--- src/rtl/ro_freq_counter.sv ---
// Ring-oscillator frequency counter: counts synchronized rising edges of ro_in over a
// programmable 2^(MIN_LOG2+win_sel) cycle gate window and exposes the latched result byte-wise.
module ro_freq_counter #(
  parameter  int unsigned CNT_W    = 16,
  parameter  int unsigned MIN_LOG2 = 10,
  parameter  int unsigned SEL_W    = 3,
  localparam int unsigned BSEL_W   = (CNT_W / 8 > 1) ? $clog2(CNT_W / 8) : 1
) (
  input  logic              clk,
  input  logic              rst_n,
  input  logic              ena,
  input  logic              ro_in,
  input  logic              start,
  input  logic [SEL_W-1:0]  win_sel,
  input  logic [BSEL_W-1:0] byte_sel,
  output logic [7:0]        count_out,
  output logic              busy,
  output logic              done,
  output logic              overflow
);

  localparam int unsigned NUM_BYTES = CNT_W / 8;
  localparam int unsigned WIN_W     = MIN_LOG2 + (1 << SEL_W);

  typedef enum logic [1:0] {
    S_IDLE,
    S_ARM,
    S_MEASURE
  } state_t;

  state_t state_q, state_d;

  logic              sync1_q, ro_s_q, ro_s_d_q;
  logic              arm_cnt_q;
  logic [SEL_W-1:0]  win_sel_q;
  logic [WIN_W-1:0]  win_cnt_q;
  logic [CNT_W-1:0]  edge_cnt_q, result_q;
  logic              edge_ovf_q;
  logic              busy_q, done_q, ovf_q;

  logic              edge_c, sat_c, win_last_c;
  logic              accept_c, arm_end_c, meas_end_c;
  logic [WIN_W-1:0]  win_max_c;
  logic [CNT_W-1:0]  cnt_nxt_c;
  logic              ovf_nxt_c;

  // Edge pulse and saturating next-count, shared by counting and final latch
  always_comb begin
    edge_c     = ro_s_q & ~ro_s_d_q;
    sat_c      = &edge_cnt_q;
    cnt_nxt_c  = (edge_c && !sat_c) ? edge_cnt_q + CNT_W'(1) : edge_cnt_q;
    ovf_nxt_c  = edge_ovf_q | (edge_c & sat_c);
    win_max_c  = ((WIN_W'(1) << MIN_LOG2) << win_sel_q) - WIN_W'(1);
    win_last_c = (win_cnt_q == win_max_c);
  end

  always_ff @(posedge clk or negedge rst_n) begin
    if (!rst_n) state_q <= S_IDLE;
    else        state_q <= state_d;
  end

  // Next state and per-cycle control strobes; ena low aborts from any state
  always_comb begin
    state_d    = state_q;
    accept_c   = 1'b0;
    arm_end_c  = 1'b0;
    meas_end_c = 1'b0;
    if (!ena) begin
      state_d = S_IDLE;
    end else begin
      case (state_q)
        S_IDLE: begin
          if (start) begin
            accept_c = 1'b1;
            state_d  = S_ARM;
          end
        end
        S_ARM: begin
          if (arm_cnt_q) begin
            arm_end_c = 1'b1;
            state_d   = S_MEASURE;
          end
        end
        S_MEASURE: begin
          if (win_last_c) begin
            meas_end_c = 1'b1;
            state_d    = S_IDLE;
          end
        end
        default: state_d = S_IDLE;
      endcase
    end
  end

  always_ff @(posedge clk or negedge rst_n) begin
    if (!rst_n) begin
      sync1_q    <= 1'b0;
      ro_s_q     <= 1'b0;
      ro_s_d_q   <= 1'b0;
      arm_cnt_q  <= 1'b0;
      win_sel_q  <= '0;
      win_cnt_q  <= '0;
      edge_cnt_q <= '0;
      edge_ovf_q <= 1'b0;
      result_q   <= '0;
      busy_q     <= 1'b0;
      done_q     <= 1'b0;
      ovf_q      <= 1'b0;
    end else begin
      sync1_q   <= ro_in;
      ro_s_q    <= sync1_q;
      ro_s_d_q  <= ro_s_q;
      busy_q    <= (state_d != S_IDLE);
      // Second ARM cycle is flagged so ARM lasts exactly two cycles
      arm_cnt_q <= (state_q == S_ARM) && (state_d == S_ARM);

      if (accept_c) begin
        win_sel_q  <= win_sel;
        edge_cnt_q <= '0;
        edge_ovf_q <= 1'b0;
        done_q     <= 1'b0;
        ovf_q      <= 1'b0;
      end

      if (arm_end_c) begin
        win_cnt_q <= '0;
      end else if (ena && state_q == S_MEASURE) begin
        win_cnt_q  <= win_cnt_q + WIN_W'(1);
        edge_cnt_q <= cnt_nxt_c;
        edge_ovf_q <= ovf_nxt_c;
      end

      if (meas_end_c) begin
        result_q <= cnt_nxt_c;
        ovf_q    <= ovf_nxt_c;
        done_q   <= 1'b1;
      end
    end
  end

  // Byte mux of the latched result; unmapped selects read as zero
  always_comb begin
    count_out = 8'h00;
    for (int i = 0; i < int'(NUM_BYTES); i++) begin
      if (BSEL_W'(i) == byte_sel) count_out = result_q[i*8 +: 8];
    end
  end

  assign busy     = busy_q;
  assign done     = done_q;
  assign overflow = ovf_q;

endmodule

--- config.mk ---
export PLATFORM = ihp-sg13g2
export DESIGN_NAME = ro_freq_counter
export DESIGN_NICKNAME = d
export VERILOG_FILES = /design/src/rtl/ro_freq_counter.sv
export SDC_FILE = /design/constraint.sdc
export NUM_CORES = 1
export LEC_CHECK = 0
export ABC_CLOCK_PERIOD_IN_PS = 2200
export BUFFER_PORTS_ARGS = -buffer_cell sg13g2_buf_2
export CORE_ASPECT_RATIO = 1.4
export CORE_MARGIN = 20
export CORE_UTILIZATION = 50
export DETAILED_ROUTE_END_ITERATION = 8
export PLACE_DENSITY = 0.72
export SETUP_SLACK_MARGIN = 0.5
export SLEW_MARGIN = 25
export SYNTH_ARGS = -nofsm -noshare
export SYNTH_HDL_FRONTEND = slang
export SYNTH_SLANG_ARGS = --single-unit
--- constraint.sdc ---
create_clock -name clk -period 2.2 [get_ports clk]
set_input_delay 0.22 -clock clk [delete_from_list [all_inputs] [get_ports clk]]
set_output_delay 0.22 -clock clk [all_outputs]
set_load 0.02 [all_outputs]
# == Word level (Yosys, flattened, before mapping) ==
# Index checks and enable logic that the tools add are counted.
# op_classes
eq_ne,4
n_shift,1
muxes,27
bitwise,4
n_addsub,3
reduce_logical,9
# op_table
cell,n
16-bit two-way mux,4
18-bit two-way mux,2
18-bit by 1-bit adder with 18-bit output (second input constant),1
18-bit equality test,1
11-bit by 3-bit left shift with 18-bit output (first input constant),1
18-bit by 2-bit subtractor with 18-bit output (second input constant),1
16-bit by 1-bit adder with 16-bit output (second input constant),1
16-bit AND reduction,1
1-bit two-way mux,15
2-bit two-way mux,4
8-bit two-way mux,1
2-bit one-hot mux with 3 select lines,1
2-bit nonzero test,3
2-bit by 1-bit equality test with 1-bit output (second input constant),2
1-bit logical AND,3
1-bit AND,2
2-bit equality test (second input constant),1
2-bit logical NOT,1
1-bit logical NOT,1
1-bit inverter,1
1-bit OR,1
# word_totals
register_bits,63
output_inout_bits,11
inputBits,9
word_cells,61

# == Longest topological paths before layout ==
# Gate-level depths: netlist of run 1.
# depth
word_depth,8
depth_mapped,8
depth_no_buf,6

# == Worst setup path before layout of run 1 ==
# Ideal clock, no wire load.
# synth_timing
path_type,register to register
startpoint,register win_cnt_q[1]
endpoint,register result_q[8]
period_less_slack_ns,1.248
required_ns,2.078
setup_time_ns,0.122
n_path_buf,2
slack_ns,0.952
arrival_time_ns,1.126
path_stages_with_launch,8
path_cell_list,dfrbpq_1 nand4_1 nor4_1 nand3_1 nor4_2 buf_8 buf_8 mux2_1
# synth_via
elab_chain_len,4
# synth_lines
element,line_no,source
start: declaration,36,logic [WIN_W-1:0] win_cnt_q;
start signal: assignment,128,win_cnt_q <= win_cnt_q + WIN_W'(1);
18-bit equality test,54,win_last_c = (win_cnt_q == win_max_c);
1-bit two-way mux,85,if (win_last_c) begin
1-bit two-way mux,71,case (state_q)
1-bit two-way mux,68,if (!ena) begin
end signal: assignment,134,result_q <= cnt_nxt_c;
end: declaration,37,"logic [CNT_W-1:0] edge_cnt_q, result_q;"
# No other way between the ends.
# A chain may end at the register's enable or synchronous reset.

# == Worst setup path in the final report of run 1 ==
# layout_timing
startpoint,register win_cnt_q[8]
endpoint,register result_q[4]
# The elaborated chain is that of the path after synthesis.

==> results.md, run 1 <==
- Peak VDD IR: 2.94 mV
- DRT Pass-1 Iters: 4
- Main combinational cell family by area after synthesis: simple AND/OR/NAND/NOR gates
- Final WL: 9.03 mm
- Area Overhead vs Synth: 11.5%
- Metal4 global-route usage: 0
- Clock slew at reported path FFs: 0.03 ns
- Post-route ant nets: 0
- Final Hold Viols: 0
- Fraction of layout cells with a size suffix above 1: 0.133
- Fill cell total of the finished layout: 599
- CTS max path bufs: 2
- Post-synthesis sequential area ratio: 0.527
- Mux cell area share after synthesis: 0.0837
- Final GP Congestion: 0.484
- Critical R2R Launch: win_cnt_q[8]
- DRT iter0 DRCs: 105
- Endpoints failing setup: 0
- CTS tree: done
- Most numerous cell in the Yosys netlist: dfrbpq_1
- Largest net degree at the start of global routing: 17
- Via count: 2347
- Port Buffers: 19
- Die Width: 131 µm
- Sequential standard cell area: 3090 µm²
- MaxCap Viol Count: 0
- Reg2reg setup slack: 0.63 ns
- Final period util: 0.714
- XOR/XNOR Fraction of Synth Area: 0.0719
- Commonest cells in the netlist: 63 x dfrbpq_1, 32 x nor2_1, 27 x mux2_1, 24 x nand2_1, 18 x o21ai_1
- Place WS: 0.511 ns
- Critical Path End Type: flop
- RSZ-0062 raised after global routing: false
- GR Util Metal3: 0.0831
- Run status: finished with violations
- Max-slew violation count: 0
- Critical path origin: win_cnt_q[8]
- Initial Util: 0.515
- Failing checks: fanout limit
- Total CTS buffers: 17
- GRT busiest layer: Metal2
- YS warnings: 1
- Tap cells: 0
- Avg Vias per Cell: 6.36
- Fin nets: 379
- Tightest Pin Transition: 0.375 ns
- Post-Place Cells: 344
- Multi-input gate area: 2610 µm²
- FF+latch count, synth: 63
- Cell count of the worst reg-to-reg path: 7
- Syn Inst Count: 317
- Max-fanout violation count: 1
- DRC viols: 0
- Die area: 22100 µm²
- Setup WS post-layout: 0.629 ns
- Synth Cell Area: 5860 µm²
- Crit path arrival time: 1.79 ns
- Clock latency on the worst-skew pair: 0.33 ns
- Crit path to: result_q[4]
- Worst hold stages: 3
- Final HPWL DP: 6.88 mm
- CTS HTree Levels: 4
- Compound-Gate Fraction of Synth Area: 0.0852
- Cell variety after synth: 32
- Synth area leaders: dfrbpq_1 53%, mux2_1 8.4%, nor2_1 4.0%
- Slew margin rel.: 0.850
- Vias in the first global route: 2419
- Worst clock skew: 0.00660 ns
- Fin Setup TNS: 0 ns
- Antenna cells: 0
- Critical setup path kind: flop to flop
- Syn_nets: 326
- Leading area contributor after synthesis: dfrbpq_1
- # IOs: 20
- Req. time, crit path: 2.42 ns
- Worst hold start: win_sel[0]
- Final min period: 1.57 ns
- Worst setup SP type: flop
- Final Non-Filler Cells: 369
- GR Util Metal2: 0.171
- Crit Reg-Reg Endpoint: result_q[4]
- Crit Path Max Fanout: 8
- CTS root buffer: buf_4
- LEAKAGE: 339 nW
- PD cells: 393 nW/µm²
- Antenna violations before repair: 0
- Worst Hold Class: input pin to flop
- Primary FF master, synth: dfrbpq_1
- Row count: 33
- DR WL/cell: 24.5 µm
- First-pass GRT wire length: 14.7 mm
- Die span in y: 168 µm
- Maximum clock frequency: 636 MHz
- Total grt overflow: 0
- Global Route Usage Sum: 0.0605
- Clock sinks: 63
- Simple-Gate Fraction of Synth Area: 0.204
- Average cell area after synthesis: 18.5 µm²
- Synth top area share: 0.527
- Core Box Area: 11400 µm²
## worst max-delay path, cell delays in order (launching register included)
cell	delay, ns
dfrbpq_1	0.20
nand4_1	0.22
nor4_1	0.18
nand3_1	0.15
nor4_2	0.16
buf_2	0.13
buf_1	0.20
mux2_1	0.21
## cell usage in the layout (no fill, tap or decap)
| cell type | synthesis | layout |
|---|---|---|
| dfrbpq_1 | 63 | 63 |
| nor2_1 | 32 | 32 |
| mux2_1 | 27 | 27 |
| nand2_1 | 24 | 24 |
| buf_2 | 1 | 22 |
| buf_1 | 7 | 20 |
| o21ai_1 | 18 | 18 |
| a21o_1 | 16 | 16 |
| xnor2_1 | 16 | 16 |
| buf_8 | 2 | 16 |
| nand4_1 | 13 | 13 |
| xor2_1 | 13 | 13 |
| inv_1 | 11 | 12 |
| nor3_1 | 10 | 9 |
| nand3_1 | 9 | 9 |
| a21oi_1 | 9 | 9 |
| and2_1 | 8 | 8 |
| or2_1 | 7 | 7 |
| nor2b_1 | 6 | 6 |
| nor4_1 | 4 | 4 |
| nor4_2 | 3 | 3 |
| nand2b_1 | 2 | 2 |
| nand3b_1 | 2 | 2 |
| and3_1 | 2 | 2 |
| a22oi_1 | 2 | 2 |
| nor3_2 | 1 | 2 |
| nand2_2 | 2 | 2 |
| a221oi_1 | 2 | 2 |
| and4_1 | 2 | 2 |
| buf_4 | 0 | 2 |
| nor2_2 | 1 | 1 |
| or4_1 | 1 | 1 |
| or2_2 | 1 | 1 |
| dlygate4sd3_1 | 0 | 1 |
## where the power goes
group | switching (mW) | internal [mW]
Clock | 0.303 | 0.548
Combinational | 0.0574 | 0.0410
Sequential | 0.0238 | 1.59
Total | 0.384 | 2.18
## timing repair
item / in CTS / in global routing
setup buffers: 0 / 6
hold buffers: 1 / 0
resized for setup: 0 / 1
endpoints found under the hold margin: 1 / 0
endpoints found under the setup margin: 0 / 21
## area by class of cell
type,count,share of cell area
Clock buffer,17,0.0600
Clock inverter,1,0.000834
Inverter,11,0.00917
Multi-Input combinational cell,233,0.400
Sequential cell,63,0.473
Timing Repair Buffer,44,0.0575
## registers in the layout (all words and copies together), names as in the netlist, 2 cells and up
name	flops
win_cnt_q	18
win_sel_q	3
result_q	16
state_q	2
edge_cnt_q	16
## stage by stage
step | power (mW) | hold WS, ns | utilization | cell area, µm²
2_1_floorplan | 1.68 | 0.184 | - | 5860
3_3_place_gp | 1.72 | 0.185 | 0.532 | 6050
3_5_place_dp | 1.72 | 0.205 | 0.532 | 6050
4_1_cts | 2.58 | 0.0363 | 0.569 | 6470
5_1_grt | 2.64 | 0.0259 | 0.574 | 6530
6_report | 2.56 | 0.0466 | 0.574 | 6530
## how the worst min path moves through the flow
stage / endpoint
after floorplan: ro_s_q
after global placement: ro_s_q
after detailed placement: ro_s_q
after CTS: win_sel_q[2]
after global routing: win_sel_q[2]
final: win_sel_q[0]
## cell families (layout without fill, tap and decap cells)
logic type / Yosys count / in the layout
DFF: 63 / 63
buffers and inverters: 21 / 73
muxes: 27 / 27
and+or+nand+nor: 130 / 130
xor gates and xnor gates: 29 / 29
AOI/OAI and AO/OA: 47 / 47
## layer usage
metal / routed length, µm / up-vias
Metal1: - / 1256
Metal2: 5550 / 1066
Metal3: 3360 / 25
Metal4: 128 / 0
Metal5: 0 / -
Note: power is estimated with default switching activity, not from simulation.
==> run 2, diff against run 1 <==
- ABC_CLOCK_PERIOD_IN_PS: 2200 -> 1650
- clock period: 2.2 -> 1.65 ns (I/O delays scaled with it)
==> results.md, run 2 (same netlist as run 1, synthesis figures left out) <==
- Clock share of power: 0.347
- Via count: 2678
- Peak VDD IR: 5.17 mV
- Critical path buffers and inverters: 2
- Fin nets: 437
- DRT iter0 DRCs: 145
- Req. time, crit path: 1.86 ns
- Port Buffers: 19
- DRC viols: 0
- Clock latency on the worst-skew pair: 0.33 ns
- Multi-input gate area: 2720 µm²
- Max-fanout violation count: 1
- MaxCap Viol Count: 0
- Largest net degree at the start of global routing: 17
- Most frequent cells in the layout: 70 x buf_1, 46 x dfrbpq_1, 28 x buf_2
- Slowest CP cell: dfrbpq_2
- Critical Path End Type: flop
- Crit path arrival time: 1.59 ns
- Gate power share: 0.045
- DRT Pass-1 Iters: 4
- Worst path max stage delay: 0.20 ns
- CTS root buffer: buf_4
- Commonest non-fill, non-tap cell in the layout: buf_1
- Final Hold Viols: 0
- PD cells: 482 nW/µm²
- CTS tree: done
- Endpoints failing setup: 0
- Worst clock skew: 0.00477 ns
- Part of the power in registers: 0.609
- Row count: 33
- Final min period: 1.38 ns
- Antenna violations before repair: 0
- Tap cells: 0
- Metal3 routed WL: 3.75 mm
- Fraction of layout cells with a size suffix above 1: 0.230
- P_sw: 0.558 mW
- Final period util: 0.834
- DRT Metal2 WL: 6.06 mm
- First-pass GRT wire length: 15.6 mm
- Post-route ant nets: 0
- RSZ-0062 raised after global routing: true
- Top Registers: win_cnt_q: 18 flops, edge_cnt_q: 16 flops, result_q: 16 flops
- Initial Util: 0.515
- Hold WS: 0.0195 ns
- Avg Vias per Cell: 6.16
- Die Width: 131 µm
- Global Route Usage Sum: 0.0635
- Fill cell total of the finished layout: 556
- Maximum clock frequency: 727 MHz
- Worst setup SP type: flop
- Final WL: 10.1 mm
- DR WL/cell: 23.3 µm
- Slew margin rel.: 0.840
- Antenna cells: 0
- Final Core Density: 0.645
- Sequential standard cell area: 3120 µm²
- Critical setup path kind: flop to flop
- Crit Path Max Fanout: 8
- Switching Share: 0.158
- Max-slew violation count: 0
- Total CTS buffers: 17
- Crit-path leading delay family: simple AND/OR/NAND/NOR gates
- Fin Setup TNS: 0 ns
- # IOs: 20
- Clock sinks: 63
- Most used cell, CP: nor4_2
- Die span in y: 168 µm
- Total grt overflow: 0
- Die area: 22100 µm²
- LEAKAGE: 301 nW
- Failing checks: fanout limit
- Worst Hold Class: input pin to flop
- Largest register FFs: 18
- CTS max path bufs: 2
- Area Overhead vs Synth: 25.3%
- Final HPWL DP: 6.83 mm
- Pint: 2.98 mW
- Largest register by flop count: win_cnt_q
- Clock slew at reported path FFs: 0.03 ns
- Final GP Congestion: 0.486
- Metal4 routed WL: 335 µm
- Run status: finished with violations
- Core Box Area: 11400 µm²
- Cell chain of the critical path: nand4_1 > nor4_2 > nand3_1 > nor4_2 > buf_8 > buf_16 > mux2_1
- CTS HTree Levels: 4
- Tightest Pin Transition: 0.401 ns
- Vias in the first global route: 2546
## run 2: repair_timing
| action | in CTS | in global routing |
|---|---|---|
| endpoints found under the hold margin | 4 | 0 |
| pin swaps | 25 | 10 |
| gates resized for setup | 25 | 25 |
| setup buffers | 41 | 14 |
| setup endpoints to repair | 49 | 50 |
| hold buffers | 4 | 0 |
## run 2: layout make-up
| class | count | area share |
|---|---|---|
| clock inverter | 1 | 0.000742 |
| clock buffer | 25 | 0.0613 |
| inverter | 11 | 0.00816 |
| timing repair buffer | 102 | 0.134 |
| sequential | 63 | 0.425 |
| multi-input combinational | 233 | 0.371 |
## run 2: routing by layer
| layer | up-vias | part of all wire | GRT usage |
|---|---|---|---|
| Metal2 | 1220 | 0.60 | 0.180 |
| Metal4 | 0 | 0.033 | 0.000853 |
| Metal3 | 77 | 0.37 | 0.0856 |
| Metal5 | - | 0 | 0 |
| Metal1 | 1381 | - | - |
## run 2: path summary, 6_finish.rpt
check / from / endpoint / slack [ns] / cells past startpoint
hold reg to reg: sync1_q / ro_s_q / 0.19 / 0
setup reg to reg: win_cnt_q[1] / result_q[4] / 0.27 / 7
min in group asynchronous: rst_n / win_cnt_q[7] / 0.04 / 1
setup / recovery: win_cnt_q[1] / result_q[4] / 0.27 / 7
hold / removal: ena / arm_cnt_q / 0.02 / 3
max in group asynchronous: rst_n / win_cnt_q[15] / 1.12 / 3
## run 2: power groups by stage
stage	Clock [mW]	Combinational, mW	Sequential (mW)
2_1_floorplan	0	0.0774	2.17
3_3_place_gp	0	0.130	2.17
3_5_place_dp	0	0.132	2.18
4_1_cts	1.25	0.153	2.15
5_1_grt	1.32	0.176	2.15
6_report	1.23	0.158	2.15
## run 2: through the flow
step	instances	instance area, µm²	worst slack (ns)	power [mW]
2_1_floorplan	317	5900	0.421	2.25
3_3_place_gp	350	6120	0.131	2.30
3_5_place_dp	350	6120	0.0643	2.31
4_1_cts	421	7080	0.312	3.55
5_1_grt	435	7340	0.185	3.65
6_report	435	7340	0.274	3.54
## run 2: tightest hold or removal path, cell delays in order
cell	delay [ns]
buf_2	0.06
nand2_1	0.04
nor3_1	0.04
